[src/rtl/tmr_clk_sel_ctrl_if.sv]
// Bus between the timer front-end and the clock-select controller.
// The i_/o_ prefixes are from the controller's point of view.
interface tmr_clk_sel_ctrl_if;
   logic [3:0] i_clk_in;
   logic       i_tmr_en;
   logic       i_cks_wr;
   logic [1:0] i_cks_wdata;
   logic       o_cnt_en;
   logic [1:0] o_cks_cur;
   logic       o_sw_busy;
   logic       o_wr_err;
   logic       o_clk_fault;

   modport master (
      output i_clk_in, i_tmr_en, i_cks_wr, i_cks_wdata,
      input  o_cnt_en, o_cks_cur, o_sw_busy, o_wr_err, o_clk_fault
   );

   modport slave (
      input  i_clk_in, i_tmr_en, i_cks_wr, i_cks_wdata,
      output o_cnt_en, o_cks_cur, o_sw_busy, o_wr_err, o_clk_fault
   );
endinterface

[src/rtl/tmr_clk_sel_ctrl.sv]
// Timer clock-source selector: turns rises of the selected divided clock into 1-cycle count
// enables, switches sources glitch-free (drain old tick, align on new) and flags stalled sources.
module tmr_clk_sel_ctrl #(
   parameter int unsigned TIMEOUT = 64
) (
   input  logic              i_sys_clk,
   input  logic              i_sys_rst_n,
   tmr_clk_sel_ctrl_if.slave bus
);
   localparam int unsigned CntW = $clog2(TIMEOUT + 1);

   typedef enum logic [1:0] {StIdle, StRun, StSwDrain, StSwArm} state_e;

   state_e          r_state, w_state_nxt;
   logic [3:0]      r_clk_d;
   logic [1:0]      r_cks_cur, w_cks_nxt;
   logic [1:0]      r_pend, w_pend_nxt;
   logic [CntW-1:0] r_cnt, w_cnt_nxt;
   logic            r_cnt_en, w_cnt_en_nxt;
   logic            r_wr_err, w_wr_err_nxt;
   logic            r_clk_fault, w_fault_nxt;
   logic [3:0]      w_rise;
   logic            w_rise_cur, w_timeout, w_busy;

   assign w_rise     = bus.i_clk_in & ~r_clk_d;
   assign w_rise_cur = w_rise[r_cks_cur];
   assign w_busy     = (r_state == StSwDrain) || (r_state == StSwArm);
   assign w_timeout  = (r_cnt == CntW'(TIMEOUT - 1)) && !w_rise_cur;

   always_comb begin
      w_state_nxt  = r_state;
      w_cks_nxt    = r_cks_cur;
      w_pend_nxt   = r_pend;
      w_cnt_nxt    = '0;
      w_cnt_en_nxt = 1'b0;
      w_wr_err_nxt = w_busy && bus.i_cks_wr;
      w_fault_nxt  = r_clk_fault;
      if (r_state == StIdle) begin
         if (bus.i_cks_wr) begin
            w_cks_nxt   = bus.i_cks_wdata;
            w_fault_nxt = 1'b0;
         end
         if (bus.i_tmr_en) w_state_nxt = StRun;
      end else if (w_timeout) begin
         w_fault_nxt = 1'b1;
         w_state_nxt = StIdle;
      end else if (!bus.i_tmr_en) begin
         // Disable wins; a pending switch completes immediately.
         w_state_nxt  = StIdle;
         w_cnt_en_nxt = w_rise_cur && (r_state != StSwArm);
         if (w_busy) begin
            w_cks_nxt = r_pend;
         end else if (bus.i_cks_wr) begin
            w_cks_nxt   = bus.i_cks_wdata;
            w_fault_nxt = 1'b0;
         end
      end else begin
         w_cnt_nxt = w_rise_cur ? '0 : r_cnt + CntW'(1);
         unique case (r_state)
            StRun: begin
               w_cnt_en_nxt = w_rise_cur;
               if (bus.i_cks_wr && (bus.i_cks_wdata != r_cks_cur)) begin
                  w_pend_nxt  = bus.i_cks_wdata;
                  w_state_nxt = StSwDrain;
                  w_cnt_nxt   = '0;
               end
            end
            StSwDrain: begin
               if (w_rise_cur) begin
                  w_cnt_en_nxt = 1'b1;
                  w_cks_nxt    = r_pend;
                  w_state_nxt  = StSwArm;
               end
            end
            StSwArm: begin
               // First new-source rise only aligns phase.
               if (w_rise_cur) w_state_nxt = StRun;
            end
            default: ;
         endcase
      end
   end

   always_ff @(posedge i_sys_clk) begin
      if (!i_sys_rst_n) begin
         r_state     <= StIdle;
         r_clk_d     <= '0;
         r_cks_cur   <= '0;
         r_pend      <= '0;
         r_cnt       <= '0;
         r_cnt_en    <= 1'b0;
         r_wr_err    <= 1'b0;
         r_clk_fault <= 1'b0;
      end else begin
         r_state     <= w_state_nxt;
         r_clk_d     <= bus.i_clk_in;
         r_cks_cur   <= w_cks_nxt;
         r_pend      <= w_pend_nxt;
         r_cnt       <= w_cnt_nxt;
         r_cnt_en    <= w_cnt_en_nxt;
         r_wr_err    <= w_wr_err_nxt;
         r_clk_fault <= w_fault_nxt;
      end
   end

   assign bus.o_cnt_en    = r_cnt_en;
   assign bus.o_cks_cur   = r_cks_cur;
   assign bus.o_sw_busy   = w_busy;
   assign bus.o_wr_err    = r_wr_err;
   assign bus.o_clk_fault = r_clk_fault;
endmodule

[src/flat_wrapper.sv]
// flat-port wrapper written by rule: the top's interface ports become plain ports
module tmr_clk_sel_ctrl_flat 
#(
   parameter int unsigned TIMEOUT = 64
)
  (i_sys_clk, i_sys_rst_n, bus_i_clk_in, bus_i_tmr_en, bus_i_cks_wr, bus_i_cks_wdata, bus_o_cnt_en, bus_o_cks_cur, bus_o_sw_busy, bus_o_wr_err, bus_o_clk_fault);
  tmr_clk_sel_ctrl_if bus_i ();
  input  logic i_sys_clk;
  input  logic i_sys_rst_n;
  input wire logic [$bits(bus_i.i_clk_in)-1:0] bus_i_clk_in;
  input wire logic [$bits(bus_i.i_tmr_en)-1:0] bus_i_tmr_en;
  input wire logic [$bits(bus_i.i_cks_wr)-1:0] bus_i_cks_wr;
  input wire logic [$bits(bus_i.i_cks_wdata)-1:0] bus_i_cks_wdata;
  output wire logic [$bits(bus_i.o_cnt_en)-1:0] bus_o_cnt_en;
  output wire logic [$bits(bus_i.o_cks_cur)-1:0] bus_o_cks_cur;
  output wire logic [$bits(bus_i.o_sw_busy)-1:0] bus_o_sw_busy;
  output wire logic [$bits(bus_i.o_wr_err)-1:0] bus_o_wr_err;
  output wire logic [$bits(bus_i.o_clk_fault)-1:0] bus_o_clk_fault;
  assign bus_i.i_clk_in = bus_i_clk_in;
  assign bus_i.i_tmr_en = bus_i_tmr_en;
  assign bus_i.i_cks_wr = bus_i_cks_wr;
  assign bus_i.i_cks_wdata = bus_i_cks_wdata;
  assign bus_o_cnt_en = bus_i.o_cnt_en;
  assign bus_o_cks_cur = bus_i.o_cks_cur;
  assign bus_o_sw_busy = bus_i.o_sw_busy;
  assign bus_o_wr_err = bus_i.o_wr_err;
  assign bus_o_clk_fault = bus_i.o_clk_fault;
  tmr_clk_sel_ctrl #(.TIMEOUT(TIMEOUT)) u_core (.i_sys_clk(i_sys_clk), .i_sys_rst_n(i_sys_rst_n), .bus(bus_i));
endmodule
[config.mk]
export PLATFORM = ihp-sg13g2
export DESIGN_NAME = tmr_clk_sel_ctrl_flat
export DESIGN_NICKNAME = d
export VERILOG_FILES = /design/src/rtl/tmr_clk_sel_ctrl_if.sv /design/src/rtl/tmr_clk_sel_ctrl.sv /design/src/flat_wrapper.sv
export SDC_FILE = /design/constraint.sdc
export NUM_CORES = 1
export LEC_CHECK = 0
export ABC_AREA = 1
export ABC_CLOCK_PERIOD_IN_PS = 900
export BUFFER_PORTS_ARGS = -buffer_cell sg13g2_buf_2
export CORE_AREA = 25 25 88 91
export CTS_BUF_LIST = sg13g2_buf_2 sg13g2_buf_4 sg13g2_buf_8
export CTS_CLUSTER_DIAMETER = 100
export DETAILED_ROUTE_END_ITERATION = 7
export DIE_AREA = 0 0 113 116
export GPL_TIMING_DRIVEN = 0
export PLACE_DENSITY = 0.75
export RECOVER_POWER = 100
export SKIP_CTS_REPAIR_TIMING = 1
export SYNTH_ARGS = -nofsm -noshare
export SYNTH_HDL_FRONTEND = slang
export SYNTH_SLANG_ARGS = --single-unit
[constraint.sdc]
create_clock -name i_sys_clk -period 0.9 [get_ports i_sys_clk]
set_input_delay 0.045 -clock i_sys_clk [delete_from_list [all_inputs] [get_ports i_sys_clk]]
set_output_delay 0.045 -clock i_sys_clk [all_outputs]
set_load 0.01 [all_outputs]
==> reports/results.txt, run 1 <==
sequential share of the synthesized area - 50.8%
Hold Path Class - in -> reg
YS warnings - 1
Final Power - 0.00235 W
most used cell, CP - buf_1
Psw - 0.000587 W
Max Clock Freq - 892 MHz
max-fanout violation count - 0
first-pass GRT wire length - 5180 um
Die X - 113 um
Remaining Overflow, GRT - 0
RSZ-0062 raised after global routing - yes
Final period util - 125%
final net count - 207
CTS sink cnt - 20
FF+latch count, synth - 20
FP Rows - 17
CP max FO - 3
Worst Setup Slack, final - -0.222 ns
Mapped Cells - 129
grt Metal3 use - 5.52%
Max stage delay on crit path - 0.20 ns
Post-Syn Area - 0.00193 mm^2
Mean Syn Cell Area - 15.0 um^2
Finish-stage setup viols - 14
post-synth cell types - 23
Num CTS Buffers - 5
Post-DRT Antenna Nets - 0
Bufs on Longest Clock Path - 2
P_int - 0.00176 W
Area contributors post-synth - dfrbpq_1 51%, nand3_1 7.0%, nand2_1 6.8%
busiest grt layer - Metal2
pin count of the biggest net entering global routing - 9
WL/cell - 18.4 um
Ports - 16
IR drop worst, VDD - 9690 uV
Final Util - 63.7%
final cell count without fillers - 198
Min-Delay Path Depth - 3
failing checks - negative setup slack
IO Port Bufs - 14
Clock Skew - 0.0131 ns
Hold WS - 0.0268 ns
min Tclk post-route - 1.12 ns
Metal2 Usage GRT - 9.18%
detailed placer's ending HPWL - 2560 um
Hold Fails Final Rpt - 0
critical path arrival - 1.19 ns
routed wire length - 3640 um
Design Area, Final - 0.00255 mm^2
CTS tree - done
vias in the first global route - 896
max capacitance violation total - 0
# Taps - 0
cell taking the most area after synthesis - dfrbpq_1
Sw Share - 25.0%
worst slew pin tran - 0.216 ns
Synth top area share - 50.8%
crit path launch type - flip-flop
data required time of the critical path - 0.97 ns
via count - 995
path type of the worst setup path - reg -> reg
# diodes - 0
status - finished with violations
share of power burned in registers - 59.3%
Detailed Route Iter0 Violations - 87
DRC violations left - 0
Critical Path End Type - flip-flop
die height - 116 um
gp weighted congestion - 0.487
Leak - 101 nW
placed cell area - 0.00222 mm^2
Fill cells - 226
clock latency at the later pin of the worst-skew pair - 0.19 ns
Clock Tree Root - buf_2
H-tree levels - 2
Placed Cells - 164
Synth-to-Final Area Change - 32.2%
initial core utilization - 48.1%
slowest CP cell - dfrbpq_2
grt Metal4 use - 0%
die area - 0.0131 mm^2
max_slew headroom - 91.4%
Slew Limit Fails - 0
Vias/cell - 5.03
area of the multi-input gates - 846 um^2
share of cells above drive strength 1 - 20.7%
CTS clk-pin slew, worst paths - 0.06 ns
power share of the combinational group - 25.0%
gr usage total - 3.59%
Worst R2R Path Depth - 12
Power Dens Cells - 920 mW/mm^2
core area - 0.00401 mm^2
Register Area - 987 um^2
Critical Path, Cell by Cell - buf_1, buf_1, buf_1, buf_1, buf_1, buf_1, buf_1, buf_1, buf_1, buf_1, xnor2_1, nor2_2
antenna violations before repair - 0
clock power share - 15.7%
Pre-antenna DRT Iters - 4
==> cell families after synthesis <==
family | synth area share (%)
compound gates | 6.67
xor+xnor | 5.26
buf+inv | 6.77
other cells | 0.376
simple gates | 30.2
flops | 50.8
==> layout by cell type, fill, tap and decap left out <==
cell type       n
tiehi          20
nor2b_1         2
nor3_2          1
inv_4           1
xor2_1          2
nand2_1        16
dlygate4sd3_1   4
nand3_1        15
nand4_1         4
nor2_2          7
a21oi_1         6
buf_8           1
nor3_1          1
nand2_2         7
dfrbpq_1       16
nand3b_1        1
a22oi_1         1
nor2b_2         4
buf_1          32
nand2b_1        1
buf_2          16
nor2_1          5
dfrbpq_2        4
inv_1          18
xnor2_1         5
or4_1           1
o21ai_1         7
==> synth_stat cells <==
master,number
a22oi_1,1
tiehi,1
inv_2,1
buf_2,2
nor3_1,1
inv_1,18
nand3b_1,1
nand2b_1,1
nand4_1,4
buf_1,1
nand2_1,18
xor2_1,2
o21ai_1,7
a21oi_1,6
or4_1,1
xnor2_1,5
nor2_1,12
nor3_2,1
nand2_2,5
nor2b_2,4
nor2b_1,2
dfrbpq_1,20
nand3_1,15
==> cell type report <==
cell class / count / area share [%]
Sequential cell: 20 / 38.7
Multi-Input combinational cell: 86 / 33.1
Buffer: 3 / 1.56
Timing Repair Buffer: 42 / 13.9
Clock buffer: 8 / 2.84
Inverter: 19 / 4.26
Tie cell: 20 / 5.69
==> worst paths after layout <==
path	start	to	slack (ns)
worst max-delay path	u_core.r_cnt[0]	u_core.r_cnt[1]	-0.22
worst min-delay path	i_sys_rst_n	u_core.r_state[1]	0.03
worst max register to register	u_core.r_cnt[0]	u_core.r_cnt[1]	-0.22
worst min register to register	u_core.r_cnt[0]	u_core.r_cnt[0]	0.27
==> sequential cells by signal, indices dropped and copies added, names as in the netlist <==
signal,count
u_core.r_cnt,7
u_core.bus.o_cks_cur,2
u_core.bus.o_wr_err,1
u_core.r_pend,2
u_core.r_state,2
u_core.bus.o_clk_fault,1
u_core.bus.o_cnt_en,1
u_core.r_clk_d,4
==> metal layers <==
metal   part of all wire, %  routed length [um]
Metal5                    0                   0
Metal4                  6.2                 224
Metal3                   39                1430
Metal2                   55                1980
==> power by group through the flow <==
stage | registers, W | clock network, W | logic (W)
2_1_floorplan | 0.00141 | 0 | 0.000345
3_3_place_gp | 0.00142 | 0 | 0.000466
3_5_place_dp | 0.00142 | 0 | 0.000487
4_1_cts | 0.00139 | 0.000382 | 0.000492
5_1_grt | 0.00140 | 0.000418 | 0.000661
6_report | 0.00139 | 0.000368 | 0.000587
==> stage by stage <==
stage               setup WS (ns)  setup TNS (ns)
floorplan                 -0.0813          -0.862
global placement           -0.195           -2.30
detailed placement         -0.210           -2.53
CTS                        -0.245           -2.96
global route               -0.335           -4.02
finish                     -0.222           -2.58
==> critical path, delay by kind of cell, from the launching register on <==
family / cells / cell delay [ns]
AND/OR/NAND/NOR: 1 / 0.06
XOR/XNOR: 1 / 0.11
buffers and inverters: 10 / 0.63
flip-flops: 1 / 0.20
No activity file was read; power rests on OpenSTA's default activity.
==> run 2: changes to the inputs <==
--- a/config.mk
+++ b/config.mk
@@ -6,7 +6,7 @@
 export NUM_CORES = 1
 export LEC_CHECK = 0
 export ABC_AREA = 1
-export ABC_CLOCK_PERIOD_IN_PS = 900
+export ABC_CLOCK_PERIOD_IN_PS = 1000
 export BUFFER_PORTS_ARGS = -buffer_cell sg13g2_buf_2
 export CORE_AREA = 25 25 88 91
 export CTS_BUF_LIST = sg13g2_buf_2 sg13g2_buf_4 sg13g2_buf_8
@@ -16,6 +16,7 @@
 export GPL_TIMING_DRIVEN = 0
 export PLACE_DENSITY = 0.75
 export RECOVER_POWER = 100
+export SETUP_SLACK_MARGIN = 0.05
 export SKIP_CTS_REPAIR_TIMING = 1
 export SYNTH_ARGS = -nofsm -noshare
 export SYNTH_HDL_FRONTEND = slang
==> constraint.sdc (replaced) <==
create_clock -name i_sys_clk -period 1 [get_ports i_sys_clk]
set_input_delay 0.05 -clock i_sys_clk [delete_from_list [all_inputs] [get_ports i_sys_clk]]
set_output_delay 0.05 -clock i_sys_clk [all_outputs]
set_load 0.01 [all_outputs]
==> run 2 against run 1 <==
  * The run still ends with negative setup slack unresolved
  * Clock skew fell by 0.0045 ns
  * Via count fell by 3.6%
  * Final area fell by 2.7%
  * Maximum frequency fell by 3.4%
  * Global-route usage rose by 0.055 points
  * Largest cell class unchanged
==> reports/results.txt, run 2 (synthesized netlist as in run 1, its figures left out) <==
status - finished with violations (unchanged)
failing checks - negative setup slack (unchanged)
Hold Path Class - in -> reg (unchanged)
CP max FO - 4 (was 3)
Clock Tree Root - buf_2 (unchanged)
Hold Fails Final Rpt - 0 (unchanged)
detailed placer's ending HPWL - 2590 um (was 2560 um)
largest registers - u_core.r_cnt: 7 flops, u_core.r_clk_d: 4 flops (unchanged)
slowest CP cell - dfrbpq_2 (unchanged)
gr usage total - 3.64% (was 3.59%)
Worst R2R Path Depth - 10 (was 12)
crit path launch type - flip-flop (unchanged)
CTS tree - done (unchanged)
CTS clk-pin slew, worst paths - 0.06 ns (about the same)
Max stage delay on crit path - 0.20 ns (about the same)
path type of the worst setup path - reg -> reg (unchanged)
Critical Path End Type - flip-flop (unchanged)
min Tclk post-route - 1.16 ns (was 1.12 ns)
WL/cell - 18.9 um (was 18.4 um)
final net count - 198 (was 207)
max capacitance violation total - 0 (unchanged)
highest-count cells in the layout ignoring fill and taps - 21 x buf_1, 20 x tiehi, 18 x buf_2, 18 x inv_1, 18 x nand2_1 (was 32 x buf_1, 20 x tiehi, 18 x inv_1)
via count - 959 (was 995)
Synth-to-Final Area Change - 28.7% (was 32.2%)
Ports - 16 (unchanged)
critical path arrival - 1.26 ns (was 1.19 ns)
Detailed Route Iter0 Violations - 86 (was 87)
Remaining Overflow, GRT - 0 (unchanged)
clock latency at the later pin of the worst-skew pair - 0.20 ns (was 0.19 ns)
Finish-stage setup viols - 14 (unchanged)
IR drop worst, VDD - 12500 uV (was 9690 uV)
Min-Delay Path Depth - 3 (unchanged)
die height - 116 um (unchanged)
Die X - 113 um (unchanged)
Post-DRT Antenna Nets - 0 (unchanged)
Worst Setup Slack, final - -0.161 ns (was -0.222 ns)
Bufs on Longest Clock Path - 2 (unchanged)
WP depth - 10 (was 12)
Power Dens Cells - 843 mW/mm^2 (was 920 mW/mm^2)
DRC violations left - 0 (unchanged)
IO Port Bufs - 14 (unchanged)
worst slew pin tran - 0.214 ns (was 0.216 ns)
core area - 0.00401 mm^2 (unchanged)
FP Rows - 17 (unchanged)
most common cell after layout, fill and taps aside - buf_1 (unchanged)
CP top delay family - simple AND/OR/NAND/NOR gates (was buffers and inverters)
H-tree levels - 2 (unchanged)
RSZ-0062 raised after global routing - yes (unchanged)
Final Power - 0.00209 W (was 0.00235 W)
buffers plus inverters on the worst setup path - 1 (was 10)
initial core utilization - 48.1% (unchanged)
vias in the first global route - 885 (was 896)
Pre-antenna DRT Iters - 4 (unchanged)
data required time of the critical path - 1.10 ns (was 0.97 ns)
pin count of the biggest net entering global routing - 9 (unchanged)
setup TNS - -1.52 ns (was -2.58 ns)
Num CTS Buffers - 5 (unchanged)
routed wire length - 3580 um (was 3640 um)
Leak - 106 nW (was 101 nW)
first-pass GRT wire length - 5090 um (was 5180 um)
# diodes - 0 (unchanged)
# Taps - 0 (unchanged)
share of cells above drive strength 1 - 21.7% (was 20.7%)
Vias/cell - 5.07 (was 5.03)
max-fanout violation count - 0 (unchanged)
reg2reg setup slack - -0.16 ns (was -0.22 ns)
Critical Path, Cell by Cell - nand2_2, nor2b_2, nand3_1, nor3_2, nand2_2, nand3_1, buf_1, nand3_1, nand2_1, nor2_1 (was buf_1, buf_1, buf_1, buf_1, buf_1, buf_1, buf_1, buf_1, buf_1, buf_1, xnor2_1, nor2_2)
most used cell, CP - nand3_1 (was buf_1)
Slew Limit Fails - 0 (unchanged)
CTS sink cnt - 20 (unchanged)
antenna violations before repair - 0 (unchanged)
Max Clock Freq - 862 MHz (was 892 MHz)
max FFs per register - 7 (unchanged)
Clock Skew - 0.00856 ns (was 0.0131 ns)
gp weighted congestion - 0.488 (was 0.487)
die area - 0.0131 mm^2 (unchanged)
Final period util - 116% (was 125%)
Biggest register - u_core.r_cnt (unchanged)
max_slew headroom - 91.5% (was 91.4%)
## run 2: cell count changes in the layout (fill, tap and decap cells not counted)
cell     delta
nand2_2     -2
nand2_1     +2
buf_1      -11
buf_2       +2
## run 2: power by group
| part | total [W] | internal (W) | switching (W) |
|---|---|---|---|
| Combinational | 0.000499 | 0.000223 | 0.000276 |
| Clock | 0.000335 | 0.000156 | 0.000178 |
| Sequential | 0.00126 | 0.00120 | 0.0000630 |
| Total | 0.00209 | 0.00158 | 0.000517 |
## run 2: cell type report
cell class / instances / area (um^2)
Buffer: 3 / 39.9
Clock buffer: 8 / 72.6
Fill cell: 224 / 1530
Inverter: 19 / 109
Multi-Input combinational cell: 86 / 838
Sequential cell: 20 / 987
Tie cell: 20 / 145
Timing Repair Buffer: 33 / 292
## run 2: per-stage QoR
step	area [um^2]	hold slack [ns]	worst slack [ns]	std cells	util (%)
floorplan	2070	0.129	0.0187	148	-
global placement	2200	0.200	-0.0910	162	54.9
detailed placement	2220	0.204	-0.135	164	55.2
CTS	2290	-0.0144	-0.157	172	57.1
global route	2480	0.0174	-0.244	189	61.9
finish	2480	0.0399	-0.161	189	61.9
## run 2: worst min-delay path: cells and delay by family
| kind | cells | cell delay (ns) |
|---|---|---|
| buf+inv | 1 | 0.07 |
| simple gates | 1 | 0.05 |
| compound gates | 1 | 0.04 |
## run 2: metal layers
metal / wire, um / GRT usage [%] / up-vias
Metal1: - / - / 528
Metal2: 2010 / 8.65 / 399
Metal3: 1450 / 6.13 / 32
Metal4: 115 / 0 / 0
Metal5: 0 / 0 / -
## run 2: final timing paths
check                                      start           endpoint
worst min-delay path                 i_sys_rst_n  u_core.r_state[1]
worst min register to register  u_core.r_pend[1]   u_core.r_pend[1]
worst max-delay path             u_core.r_cnt[1]  u_core.r_state[0]
worst max register to register   u_core.r_cnt[1]  u_core.r_state[0]
==> run 3: changes to the inputs <==
--- a/config.mk
+++ b/config.mk
@@ -9,7 +9,6 @@
 export ABC_CLOCK_PERIOD_IN_PS = 1000
 export BUFFER_PORTS_ARGS = -buffer_cell sg13g2_buf_2
 export CORE_AREA = 25 25 88 91
-export CTS_BUF_LIST = sg13g2_buf_2 sg13g2_buf_4 sg13g2_buf_8
 export CTS_CLUSTER_DIAMETER = 100
 export DETAILED_ROUTE_END_ITERATION = 7
 export DIE_AREA = 0 0 113 116
==> run 3 against run 2 <==
  * The run still ends with negative setup slack unresolved
  * First-iteration DRC count down 23%
  * Critical path type unchanged
  * Final area unchanged
  * Setup slack better by 0.0026 ns
  * Largest power group unchanged
  * Combinational power up 2%
  * Count of clock-buffer cells in the layout unchanged
  * Highest routed layer unchanged
  * Critical path depth unchanged
  * Clock skew about the same
  * Wire length up 1.1%
==> reports/results.txt, run 3 (synthesized netlist as in run 1, its figures left out) <==
via count - 970 (was 959)
IR drop worst, VDD - 12500 uV (about the same)
max FFs per register - 7 (unchanged)
failing checks - negative setup slack (unchanged)
Max stage delay on crit path - 0.20 ns (about the same)
first-pass GRT wire length - 5100 um (was 5090 um)
core area - 0.00401 mm^2 (unchanged)
path type of the worst setup path - reg -> reg (unchanged)
Detailed Route Iter0 Violations - 66 (was 86)
HP Start - i_sys_rst_n (unchanged)
DRC violations left - 0 (unchanged)
Power Dens Cells - 837 mW/mm^2 (was 843 mW/mm^2)
die height - 116 um (unchanged)
Max Clock Freq - 863 MHz (was 862 MHz)
H-tree levels - 2 (unchanged)
buffers plus inverters on the worst setup path - 1 (unchanged)
data required time of the critical path - 1.09 ns (was 1.10 ns)
Final period util - 116% (about the same)
# diodes - 0 (unchanged)
share of cells above drive strength 1 - 19.5% (was 21.7%)
Hold WS - 0.0449 ns (was 0.0399 ns)
Biggest register - u_core.r_cnt (unchanged)
CTS clk-pin slew, worst paths - 0.06 ns (about the same)
Metal4 routed WL - 108 um (was 115 um)
Synth-to-Final Area Change - 28.7% (unchanged)
worst slew pin tran - 0.216 ns (was 0.214 ns)
Placed Cells - 164 (unchanged)
largest registers - u_core.r_cnt: 7 flops, u_core.r_clk_d: 4 flops (unchanged)
min Tclk post-route - 1.16 ns (about the same)
Bufs on Longest Clock Path - 2 (unchanged)
gp weighted congestion - 0.488 (unchanged)
Finish-stage setup viols - 14 (unchanged)
detailed placer's ending HPWL - 2590 um (unchanged)
Clock Tree Root - buf_2 (unchanged)
Ports - 16 (unchanged)
antenna violations before repair - 0 (unchanged)
pre-CTS setup slack - -0.135 ns (unchanged)
Die X - 113 um (unchanged)
Hold Fails Final Rpt - 0 (unchanged)
crit path launch type - flip-flop (unchanged)
WL/cell - 19.0 um (was 18.9 um)
origin of the worst setup path - u_core.r_cnt[1] (unchanged)
gr usage total - 3.64% (unchanged)
Num CTS Buffers - 5 (unchanged)
final net count - 199 (was 198)
Final Util - 61.9% (unchanged)
CP top delay family - simple AND/OR/NAND/NOR gates (unchanged)
clock latency at the later pin of the worst-skew pair - 0.20 ns (about the same)
slowest CP cell - dfrbpq_2 (unchanged)
final cell count without fillers - 190 (was 189)
Leak - 104 nW (was 106 nW)
vias in the first global route - 893 (was 885)
IO Port Bufs - 14 (unchanged)
Final Power - 0.00208 W (was 0.00209 W)
max_slew headroom - 91.4% (was 91.5%)
most used cell, CP - nand3_1 (unchanged)
most common cell after layout, fill and taps aside - buf_1 (unchanged)
Critical Path, Cell by Cell - nand2_2, nor2b_2, nand3_1, nor3_2, nand2_2, nand3_1, buf_1, nand3_1, nand2_1, nor2_1 (unchanged)
FP Rows - 17 (unchanged)
Slew Limit Fails - 0 (unchanged)
max-fanout violation count - 0 (unchanged)
die area - 0.0131 mm^2 (unchanged)
routed wire length - 3620 um (was 3580 um)
# Taps - 0 (unchanged)
status - finished with violations (unchanged)
Metal2 Wirelength - 2030 um (was 2010 um)
Worst Setup Slack, final - -0.158 ns (was -0.161 ns)
Clock Skew - 0.00894 ns (was 0.00856 ns)
pin count of the biggest net entering global routing - 9 (unchanged)
Pre-antenna DRT Iters - 4 (unchanged)
initial core utilization - 48.1% (unchanged)
worst reg2reg path startpoint - u_core.r_cnt[1] (unchanged)
RSZ-0062 raised after global routing - yes (unchanged)
Post-DRT Antenna Nets - 0 (unchanged)
highest-count cells in the layout ignoring fill and taps - 26 x buf_1, 20 x tiehi, 18 x inv_1, 18 x nand2_1, 16 x dfrbpq_1 (was 21 x buf_1, 20 x tiehi, 18 x buf_2, 18 x inv_1, 18 x nand2_1)
critical path arrival - 1.25 ns (was 1.26 ns)
Vias/cell - 5.11 (was 5.07)
Hold Path Class - in -> reg (unchanged)
Remaining Overflow, GRT - 0 (unchanged)
max capacitance violation total - 0 (unchanged)
CTS tree - done (unchanged)
CP max FO - 4 (unchanged)
Metal3 routed WL - 1480 um (was 1450 um)
Critical Path End Type - flip-flop (unchanged)
CTS sink cnt - 20 (unchanged)
## run 3: cell count changes in the layout (fill, tap and decap cells not counted), sizes merged
cell	change
buf	+1
## run 3: per-layer routing
layer   vias to the layer above  global-route usage, %  part of all wire [%]
Metal1                      531                      -                     -
Metal3                       31                   6.16                    41
Metal2                      408                   8.61                    56
Metal5                        -                      0                     0
Metal4                        0                      0                   3.0
## run 3: path summary, 6_finish.rpt
| check | endpoint | slack, ns | cells past startpoint |
|---|---|---|---|
| min | u_core.r_state[1] | 0.04 | 3 |
| max reg2reg | u_core.r_state[0] | -0.16 | 10 |
| min reg2reg | u_core.r_pend[1] | 0.30 | 2 |
| max | u_core.r_state[0] | -0.16 | 10 |
## run 3: final cells by class
cell class                 instances  area [um^2]
tie                               20          145
timing repair buffer              34          298
fill                             229         1530
buffer                             3         39.9
sequential                        20          987
multi-input combinational         86          838
clock buffer                       8         67.1
inverter                          19          109
## run 3: per-stage QoR
step                setup TNS, ns  area [um^2]
global placement           -0.882         2200
floorplan                       0         2070
CTS                         -1.68         2280
global route                -2.80         2480
detailed placement          -1.36         2220
finish                      -1.66         2480
## run 3: power by group
group / internal (W) / switching [W]
registers: 0.00120 / 0.0000636
logic: 0.000225 / 0.000282
clock network: 0.000133 / 0.000177
total: 0.00156 / 0.000523
## run 3: worst register-to-register path: stages (launching register included)
cell	delay (ns)
dfrbpq_2	0.20
nand2_2	0.07
nor2b_2	0.08
nand3_1	0.14
nor3_2	0.14
nand2_2	0.10
nand3_1	0.08
buf_1	0.09
nand3_1	0.07
nand2_1	0.05
nor2_1	0.04
